<file path="src/rtl/mic_frame_buffer.sv">
`default_nettype none
// ============================================================================
// mic_frame_buffer : decimates and offset-corrects microphone samples into
//                    double-buffered N_POINTS frames behind a valid/ready port
// Revision: 1.0
// ============================================================================
module mic_frame_buffer #(
   parameter int SAMPLE_W      = 32,
   parameter int N_POINTS      = 8,
   parameter int DECIM         = 1,
   parameter int SAMPLE_OFFSET = 0,
   parameter int OVR_W         = 8
) (
   input  logic                         adc_clk,
   input  logic                         reset,
   input  logic [SAMPLE_W-1:0]          sample_in,
   input  logic                         sample_valid,
   output logic [N_POINTS*SAMPLE_W-1:0] frame_data,
   output logic                         frame_valid,
   input  logic                         frame_ready,
   output logic [7:0]                   frame_seq,
   output logic                         overrun,
   output logic [OVR_W-1:0]             overrun_count
);

   localparam int                  c_IDX_W    = $clog2(N_POINTS);
   localparam logic [c_IDX_W-1:0]  c_LAST_IDX = c_IDX_W'(N_POINTS - 1);
   localparam logic [7:0]          c_DEC_LAST = 8'(DECIM - 1);
   localparam logic [SAMPLE_W-1:0] c_OFFSET   = SAMPLE_W'(SAMPLE_OFFSET);

   typedef enum logic [0:0] {
      S_FILL = 1'b0,
      S_HOLD = 1'b1
   } state_t;

   state_t                         r_state;
   state_t                         w_state_next;
   logic [7:0]                     r_dec_cnt;
   logic [c_IDX_W-1:0]             r_fill_idx;
   logic [SAMPLE_W-1:0]            r_fill [N_POINTS];
   logic [N_POINTS*SAMPLE_W-1:0]   r_frame_data;
   logic [7:0]                     r_frame_seq;
   logic                           r_overrun;
   logic [OVR_W-1:0]               r_ovr_cnt;

   logic                           w_accept;
   logic [SAMPLE_W-1:0]            w_sample;
   logic                           w_complete;
   logic                           w_transfer;
   logic                           w_load;
   logic                           w_drop;
   logic [N_POINTS*SAMPLE_W-1:0]   w_next_frame;

   assign w_accept   = sample_valid && (r_dec_cnt == 8'd0);
   assign w_sample   = sample_in - c_OFFSET;
   assign w_complete = w_accept && (r_fill_idx == c_LAST_IDX);
   assign w_transfer = (r_state == S_HOLD) && frame_ready;
   // A transfer on the completing edge frees the output, so the new frame loads instead of dropping
   assign w_load     = w_complete && ((r_state == S_FILL) || w_transfer);
   assign w_drop     = w_complete && (r_state == S_HOLD) && !frame_ready;

   // The last slice comes straight from the input: it is written on the same edge the frame is copied
   for (genvar k = 0; k < N_POINTS; k++) begin : g_slice
      if (k == N_POINTS - 1) begin : g_last
         assign w_next_frame[k*SAMPLE_W +: SAMPLE_W] = w_sample;
      end else begin : g_stored
         assign w_next_frame[k*SAMPLE_W +: SAMPLE_W] = r_fill[k];
      end
   end

   always_ff @(posedge adc_clk) begin
      if (reset) begin
         r_dec_cnt <= 8'd0;
      end else if (sample_valid) begin
         r_dec_cnt <= (r_dec_cnt == c_DEC_LAST) ? 8'd0 : r_dec_cnt + 8'd1;
      end
   end

   always_ff @(posedge adc_clk) begin
      if (reset) begin
         r_fill_idx <= '0;
      end else if (w_accept) begin
         r_fill_idx <= r_fill_idx + c_IDX_W'(1);
      end
   end

   always_ff @(posedge adc_clk) begin
      if (w_accept) begin
         r_fill[r_fill_idx] <= w_sample;
      end
   end

   always_ff @(posedge adc_clk) begin
      if (reset) begin
         r_frame_data <= '0;
         r_frame_seq  <= 8'd0;
         r_overrun    <= 1'b0;
         r_ovr_cnt    <= '0;
      end else begin
         r_overrun <= w_drop;
         if (w_load) begin
            r_frame_data <= w_next_frame;
            r_frame_seq  <= r_frame_seq + 8'd1;
         end
         if (w_drop && (r_ovr_cnt != {OVR_W{1'b1}})) begin
            r_ovr_cnt <= r_ovr_cnt + OVR_W'(1);
         end
      end
   end

   always_ff @(posedge adc_clk) begin
      if (reset) begin
         r_state <= S_FILL;
      end else begin
         r_state <= w_state_next;
      end
   end

   always_comb begin
      w_state_next = r_state;
      case (r_state)
         S_FILL: if (w_complete) w_state_next = S_HOLD;
         S_HOLD: if (w_transfer && !w_complete) w_state_next = S_FILL;
         default: w_state_next = S_FILL;
      endcase
   end

   assign frame_data    = r_frame_data;
   assign frame_valid   = (r_state == S_HOLD);
   assign frame_seq     = r_frame_seq;
   assign overrun       = r_overrun;
   assign overrun_count = r_ovr_cnt;

endmodule
`default_nettype wire

</file>
<file path="config.mk">
export PLATFORM = ihp-sg13g2
export DESIGN_NAME = mic_frame_buffer
export DESIGN_NICKNAME = d
export VERILOG_FILES = /design/src/rtl/mic_frame_buffer.sv
export SDC_FILE = /design/constraint.sdc
export NUM_CORES = 1
export LEC_CHECK = 0
export BUFFER_PORTS_ARGS = -buffer_cell sg13g2_buf_2
export CORE_UTILIZATION = 46
export CTS_BUF_LIST = sg13g2_buf_8
export CTS_CLUSTER_DIAMETER = 200
export DETAILED_ROUTE_END_ITERATION = 8
export GPL_ROUTABILITY_DRIVEN = 0
export PLACE_DENSITY = 0.78
export SLEW_MARGIN = 25
export SYNTH_ARGS = -nofsm -noshare
export SYNTH_HDL_FRONTEND = slang
export SYNTH_SLANG_ARGS = --single-unit
</file>
<file path="constraint.sdc">
create_clock -name adc_clk -period 2.3 [get_ports adc_clk]
set_clock_uncertainty 0.05 [all_clocks]
set_input_delay 0.115 -clock adc_clk [delete_from_list [all_inputs] [get_ports adc_clk]]
set_output_delay 0.115 -clock adc_clk [all_outputs]
set_load 0.005 [all_outputs]
</file>
==> metrics.yaml, run 1 <==
run_status:
  status: "finished with violations"
  violations: "max-fanout violations"
final_layout:
  regArea_sq_mm: 0.0249
  nNetsFinal: 2864
  drive_above_1_share_pct: 14.9
  nFillCells: 4367
  areaGrowthSynthToFinish_pct: 22.1
  multi_input_area_sq_mm: 0.0125
  diodes: 0
cts:
  cts_buffers: 81
  clkLatencyLatePin_ps: 350
  cts_sinks: 509
  cts_resized: 0
  htreeDepth: 4
  postCtsSetupRepairBufs: 0
  cts.reportedPaths.clkPinSlew_ps: 30
  cts.path.max_buffers: 3
  cts-root-buf: "buf_8"
  cts_tree: "built"
route:
  wl_per_cell_um: 32.6
  wl_metal2_mm: 48.7
  dr.first_iter.drc_count: 1084
  num_vias: 16700
  antenna_left: 0
  drcViolationCount: 0
  metal3_wirelength_mm: 40.3
  drt-total-wl_mm: 92.1
  dr.pass1.iters: 5
  viasPerCell: 5.90
  wl_metal4_mm: 2.98
synthesis:
  ys_types: 29
  netlist.area_leader.share_pct: 63.4
  ys_dominant_reg_cell: "dfrbpq_1"
  synth-seq-cells: 509
  yosys_warnings: 2
  synth.avg_cell_area_sq_um: 21.1
  syn_inst: 1868
  yosysTopAreaCell: "dfrbpq_1"
  yosysSeqAreaShare_pct: 63.4
  synth_area_sq_mm: 0.0394
  yosys-top-cells-area: "dfrbpq_1 (63%), mux2_1 (11%), nand3_1 (6.2%)"
timing:
  setup_viol: 0
  hold_viol: 0
  fin_ws_ps: 454
  relSlewSlack_pct: 84.0
  fin_setup_tns_ps: 0
  finalCriticalPeriod_ps: 1850
  maxSlewViolCount: 0
  drv_fanout: 1
  timing.final.crit_share_pct: 80.3
  rsz0062_at_grt: "false"
  clock.fmax_mhz: 542
  tightest_slew_ps: 400
  hold_ws_ps: 62.1
hold_path:
  holdCritStartpoint: "sample_in[6]"
  hold_depth: 2
  hold_path_class: "in2reg"
  worstHoldEndpoint: "r_fill[3][6]$_DFFE_PP_"
worst_setup_path:
  cp_top_family: "simple AND/OR/NAND/NOR gates"
  crit_chain: "nor4_2 > nand4_1 > nor3_2 > buf_4 > buf_2 > buf_1 > mux2_1"
  rrSetupSlack_ps: 450
  worstSetupStartpointType: "flip-flop"
  r2r_cells: 7
  worstSetupPathType: "reg2reg"
  worstReg2RegEnd: "r_fill[5][17]$_DFFE_PP_"
  path_buf_inv: 3
  slowest_stage: "nand4_1"
  endpoint_kind: "flip-flop"
  r2r_start: "r_dec_cnt[3]$_SDFFE_PP0P_"
  worstPathArrival_ps: 2020
  cp_max_fo: 8
  crit_start: "r_dec_cnt[3]$_SDFFE_PP0P_"
  cp.required_ps: 2470
  critPathMaxStageDelay_ps: 350
grt:
  grt_pass1_wl_mm: 134
  antenna_found_initial: 0
  grt_max_degree: 17
  grt_usage_pct: 11.0
  grt_pass1_vias: 17000
  globalRoute.totalOverflow: 0
die:
  die_width_um: 328
  coreArea_sq_mm: 0.0849
  rows: 77
  dieArea_sq_mm: 0.107
  num_tap_cells: 0
  io-pin-count: 310
  die_h_um: 328
  start_util_pct: 46.3
place:
  pre_cts_ws_ps: 443
  dp_hpwl_mm: 70.0
  port-buffer-count: 309
pwr:
  ir_drop_mv: 6.51
  finalPower_mw: 19.3
  power.density_mw_per_mm2: 402
  leakage_nw: 2590
run:
  drv_cap: 0
-- cells in the mapped netlist (7+ instances only) --
master	number
buf_1	142
nand3_1	269
nand4_1	10
inv_1	7
buf_8	7
nor2b_1	13
mux2_1	232
nand2_1	11
a21oi_1	264
nor2_1	21
dfrbpq_1	509
buf_2	65
o21ai_1	262
-- through the flow --
step           std cells  utilization [%]  area (sq um)
2_1_floorplan       2376                -         43000
3_3_place_gp        2743             54.3         46100
3_5_place_dp        2743             54.3         46100
4_1_cts             2827             56.6         48100
5_1_grt             2827             56.6         48100
6_report            2827             56.6         48100
-- placed cells by master (no fill, tap or decap), types with 4 or more instances in the layout --
master,count
a21oi_1,264
and2_1,6
and4_1,4
buf_1,255
buf_2,324
buf_4,7
buf_8,83
dfrbpq_1,509
inv_1,7
mux2_1,232
nand2_1,11
nand2b_1,4
nand3_1,269
nand4_1,10
nor2_1,21
nor2b_1,13
nor3_1,4
nor4_1,5
o21ai_1,262
tiehi,509
xor2_1,6
-- logic make-up (layout without fill, tap and decap cells) --
logic type	count (synthesis)	after routing	share of synthesized area, %
compound gates	529	529	12.2
xor+xnor	9	9	0.332
buf+inv	227	678	4.85
flops	509	509	63.4
mux	232	232	10.7
other cells	1	509	0.0184
simple gates	361	361	8.51
-- area by class of cell --
| class | instances | area share (%) |
|---|---|---|
| clock buffers | 82 | 4.03 |
| inverters | 7 | 0.0793 |
| multi-input cells | 1131 | 26.0 |
| flip-flops and latches | 509 | 51.9 |
| tie cells | 509 | 7.69 |
| repair buffers | 589 | 10.3 |
-- routing by layer --
layer	share of wire, %	global-route usage (%)	vias up
Metal1	-	-	8467
Metal2	53	27.3	7776
Metal5	0.042	0	-
Metal4	3.2	0.249	6
Metal3	44	17.3	435
-- what timing repair did --
item | in CTS | in global routing
setup endpoints to repair | 0 | 0
hold buffers | 2 | 0
endpoints found under the hold margin | 4 | 0
-- registers in the layout (all words and copies together), names as in the netlist --
register       cells
r_fill           224
r_fill_idx         3
frame_data       256
r_dec_cnt          8
overrun_count      8
overrun            1
frame_seq          8
frame_valid        1
-- power breakdown --
group / switching (mW) / internal [mW]
logic: 0.532 / 0.503
clock network: 2.15 / 2.62
registers: 0.370 / 13.1
-- how the worst max path moves through the flow --
stage	end	slack (ps)	cells past startpoint
final	r_fill[5][17]$_DFFE_PP_	450	7
after CTS	r_fill[5][12]$_DFFE_PP_	430	7
after detailed placement	r_fill[5][12]$_DFFE_PP_	440	7
after floorplan	r_fill[3][10]$_DFFE_PP_	910	7
after global routing	r_fill[5][13]$_DFFE_PP_	270	7
after global placement	r_fill[1][19]$_DFFE_PP_	500	6
(Power assumes the default switching activity.)
==> run 2: changes to the inputs <==
PLACE_DENSITY = 0.81   (was 0.78)
clock period = 1.6 ns   (was 2.3 ns; I/O delays follow)
==> run 2 against run 1 <==
- die area is the same
- the run ends with max-fanout violations, negative setup slack unresolved
- fmax grew 15%
- largest cell class unchanged
- power grew 45%
- hold slack lost 24 ps
- highest routed layer unchanged
==> metrics.yaml, run 2 (synthesis results as in run 1) <==
worst_setup_path:
  endpoint_kind: "flip-flop"
  worstSetupPathType: "reg2reg"
  worstPathArrival_ps: 1790
  cp.required_ps: 1780
  cp_max_fo: 8
  worstSetupStartpointType: "flip-flop"
  rrSetupSlack_ps: -2
hold_path:
  hold_path_class: "in2reg"
final_layout:
  layout_commonest_cell: "tiehi"
  layout_common_cells: "tiehi (509), dfrbpq_1 (505), buf_2 (381)"
  nFillCells: 4300
  fin_util_pct: 57.5
  diodes: 0
  regArea_sq_mm: 0.0249
  drive_above_1_share_pct: 17.9
  areaGrowthSynthToFinish_pct: 24.1
  multi_input_area_sq_mm: 0.0125
  nNetsFinal: 2905
  largest_register_ffs: 256
  final_area_sq_mm: 0.0489
  final_cells: 2868
route:
  antenna_left: 0
  wl_metal4_mm: 3.53
  dr.max_layer_used: "Metal5"
  wl_per_cell_um: 33.2
  drcViolationCount: 0
  viasPerCell: 5.96
  metal3_wirelength_mm: 41.0
  wl_metal2_mm: 50.5
  num_vias: 17100
  drt-total-wl_mm: 95.1
  dr.first_iter.drc_count: 1111
  dr.pass1.iters: 4
die:
  die_width_um: 328
  die_h_um: 328
  dieArea_sq_mm: 0.107
  coreArea_sq_mm: 0.0849
  io-pin-count: 310
  rows: 77
  num_tap_cells: 0
  start_util_pct: 46.3
run_status:
  status: "finished with violations"
  violations: "max-fanout violations, negative setup slack"
cts:
  htreeDepth: 4
  cts_tree: "built"
  cts.reportedPaths.clkPinSlew_ps: 30
  cts.path.max_buffers: 3
  cts_buffers: 81
  cts_sinks: 509
  clkLatencyLatePin_ps: 350
  cts-root-buf: "buf_8"
pwr:
  ir_drop_mv: 6.95
  power.density_mw_per_mm2: 572
  finalPower_mw: 27.9
  leakage_nw: 2560
grt:
  grt_max_degree: 17
  globalRoute.totalOverflow: 0
  grt_usage_pct: 11.3
  grt_pass1_wl_mm: 137
  antenna_found_initial: 0
  grt_pass1_vias: 17300
timing:
  finalCriticalPeriod_ps: 1600
  fin_ws_ps: -2.45
  maxSlewViolCount: 0
  relSlewSlack_pct: 87.7
  drv_fanout: 1
  timing.final.crit_share_pct: 100
  rsz0062_at_grt: "true"
  tightest_slew_ps: 308
  clock.fmax_mhz: 624
  setup_viol: 2
  hold_viol: 0
place:
  dp.cells: 2773
  port-buffer-count: 309
  dp_hpwl_mm: 71.5
  dpl_cell_area_sq_mm: 0.0466
run:
  drv_cap: 0
==> run 2: metal layers <==
layer	track usage, %	up-vias
Metal3	17.5	552
Metal1	-	8571
Metal4	0.356	2
Metal2	28.4	7971
Metal5	0	-
==> run 2: repair_timing <==
| action | CTS | global route |
|---|---|---|
| pin swaps | 2 | 6 |
| endpoints found under the hold margin | 13 | 4 |
| setup buffers | 1 | 4 |
| endpoints found under the setup margin | 67 | 230 |
| hold buffers | 4 | 4 |
| resized for setup | 4 | 52 |
==> run 2: layout make-up <==
cell class                      instances  share of cell area [%]
Inverter                                7                  0.0780
Clock buffer                           82                    3.96
Timing Repair Buffer                  630                    11.7
Sequential cell                       509                    51.1
Tie cell                              509                    7.56
Multi-Input combinational cell       1131                    25.6
==> run 2: worst paths after layout <==
check / depth (start not counted) / end / from
min reg2reg: 2 / frame_data[10]$_SDFFE_PP0P_ / r_fill[0][10]$_DFFE_PP_
min: 3 / frame_data[225]$_SDFFE_PP0P_ / sample_in[1]
max: 7 / r_fill[2][26]$_DFFE_PP_ / r_dec_cnt[4]$_SDFFE_PP0P_
max reg2reg: 7 / r_fill[2][26]$_DFFE_PP_ / r_dec_cnt[4]$_SDFFE_PP0P_
==> run 2: critical path: stages (launching register included) <==
cell      delay (ps)
dfrbpq_2         210
or4_1            230
nor4_2           210
buf_1            160
nand3_1          130
buf_4            130
buf_1            190
mux2_1           180
==> run 2: per-stage QoR <==
stage                     setup slack, ps  TNS (ps)  hold WS [ps]
after global placement               11.8         0           238
after detailed placement            -62.9     -1120           244
final                               -2.45     -3.84          38.2
after global routing                -55.4      -462         0.879
after floorplan                       208         0           150
after CTS                            7.05         0        0.0459
==> run 2: power by group <==
part           internal (mW)  switching (mW)
Combinational          0.782           0.807
Clock                   3.77            3.15
Sequential              18.9           0.536
==> run 3: changes to the inputs <==
CAP_MARGIN = 25   (was unset)
PLACE_DENSITY = 0.68   (was 0.81)
SLEW_MARGIN = unset   (was 25)
==> run 3 against run 2 <==
- die area did not move
- sequential share of layout area down 0.14 points
- critical path depth fell by 1
- the flow finishes with violations (max-fanout violations)
- setup slack improved by 90 ps
- largest power group unchanged
- hold slack got worse by 9.9 ps
==> metrics.yaml, run 3 (synthesis results as in run 1) <==
run_status:
  violations: "max-fanout violations"
  status: "finished with violations"
run:
  drv_cap: 0
timing:
  fin_ws_ps: 87.8
  rsz0062_at_grt: "false"
  hold_ws_ps: 28.3
  hold_viol: 0
  clock.fmax_mhz: 661
  drv_fanout: 1
  maxSlewViolCount: 0
  timing.final.crit_share_pct: 94.5
  tightest_slew_ps: 279
  finalCriticalPeriod_ps: 1510
  setup_viol: 0
  relSlewSlack_pct: 88.9
final_layout:
  largest_register_ffs: 256
  areaGrowthSynthToFinish_pct: 24.5
  diodes: 0
  layout_common_cells: "tiehi (509), dfrbpq_1 (508), buf_2 (384)"
  nFillCells: 4443
  nNetsFinal: 2909
  layout_commonest_cell: "tiehi"
  multi_input_area_sq_mm: 0.0125
  drive_above_1_share_pct: 18.2
  regArea_sq_mm: 0.0249
  final_cells: 2872
place:
  pre_cts_ws_ps: -7.05
  port-buffer-count: 309
  dp.cells: 2777
  dp_hpwl_mm: 69.8
cts:
  cts_sinks: 509
  cts_tree: "built"
  htreeDepth: 4
  cts-root-buf: "buf_8"
  cts.reportedPaths.clkPinSlew_ps: 30
  clkLatencyLatePin_ps: 350
  cts.path.max_buffers: 3
  cts_buffers: 81
pwr:
  ir_drop_mv: 8.53
  leakage_nw: 2530
  power.density_mw_per_mm2: 570
worst_setup_path:
  endpoint_kind: "flip-flop"
  worstSetupPathType: "reg2reg"
  rrSetupSlack_ps: 90
  cp_max_fo: 6
  worstSetupStartpointType: "flip-flop"
  cp.required_ps: 1780
  worstPathArrival_ps: 1690
die:
  num_tap_cells: 0
  die_width_um: 328
  io-pin-count: 310
  dieArea_sq_mm: 0.107
  rows: 77
  die_h_um: 328
  coreArea_sq_mm: 0.0849
  start_util_pct: 46.3
route:
  drt-total-wl_mm: 92.4
  num_vias: 16500
  drcViolationCount: 0
  antenna_left: 0
  dr.first_iter.drc_count: 915
  wl_per_cell_um: 32.2
  dr.pass1.iters: 4
  viasPerCell: 5.75
hold_path:
  hold_path_class: "in2reg"
grt:
  grt_pass1_vias: 17000
  grt_max_degree: 17
  globalRoute.totalOverflow: 0
  grt_usage_pct: 11.0
  antenna_found_initial: 0
  grt_pass1_wl_mm: 133
==> run 3: changes by cell type in the layout (fill, tap and decap cells not counted), moves of 2 or more <==
cell	before	now
buf_8	96	100
dfrbpq_1	505	508
buf_4	21	27
buf_1	206	197
buf_2	381	384
dfrbpq_2	4	1
nor2b_1	13	11
nor2b_2	0	2
==> run 3: stage by stage <==
stage / power [mW] / area, sq um / setup TNS [ps] / utilization [%]
CTS: 27.9 / 48900 / 0 / 57.5
global placement: 21.0 / 46800 / 0 / 55.1
detailed placement: 21.1 / 46800 / -12.9 / 55.1
global route: 28.7 / 49000 / 0 / 57.7
floorplan: 20.4 / 43000 / 0 / -
finish: 27.9 / 49000 / 0 / 57.7
==> run 3: what timing repair did <==
item                                    CTS  global route
pin swaps                                 2             5
setup buffers                             4             1
hold endpoints to repair                 22             2
hold buffers                              6             2
resized for setup                         0            22
endpoints found under the setup margin   13           269
==> run 3: power breakdown <==
group,switching [mW],internal [mW]
Clock,3.18,3.77
Combinational,0.774,0.786
Sequential,0.503,18.9
Total,4.46,23.4
==> run 3: final cells by class <==
cell class | instances | area share [%]
timing repair buffer | 634 | 12.0
sequential | 509 | 50.9
clock buffer | 82 | 3.95
multi-input combinational | 1131 | 25.6
inverter | 7 | 0.0778
tie | 509 | 7.54
==> run 3: worst max-delay path, stage by stage (launching register included) <==
cell and delay, ps:
dfrbpq_1 220, or4_1 240, nor4_2 230, nand3_1 180, buf_4 140, buf_1 160
mux2_1 170
==> run 3: final timing paths <==
check / start / to / cells past startpoint
worst min-delay path: sample_in[0] / frame_data[224]$_SDFFE_PP0P_ / 3
worst min register to register: frame_data[102]$_SDFFE_PP0P_ / frame_data[102]$_SDFFE_PP0P_ / 2
worst max register to register: r_dec_cnt[5]$_SDFFE_PP0P_ / r_fill[4][10]$_DFFE_PP_ / 6
worst max-delay path: r_dec_cnt[5]$_SDFFE_PP0P_ / r_fill[4][10]$_DFFE_PP_ / 6
==> run 3: layer usage <==
layer	vias to the layer above	GRT usage (%)	routed length [um]
Metal3	305	17.7	41000
Metal2	7648	26.7	48500
Metal5	-	0	118
Metal1	8564	-	-
Metal4	8	0.360	2690
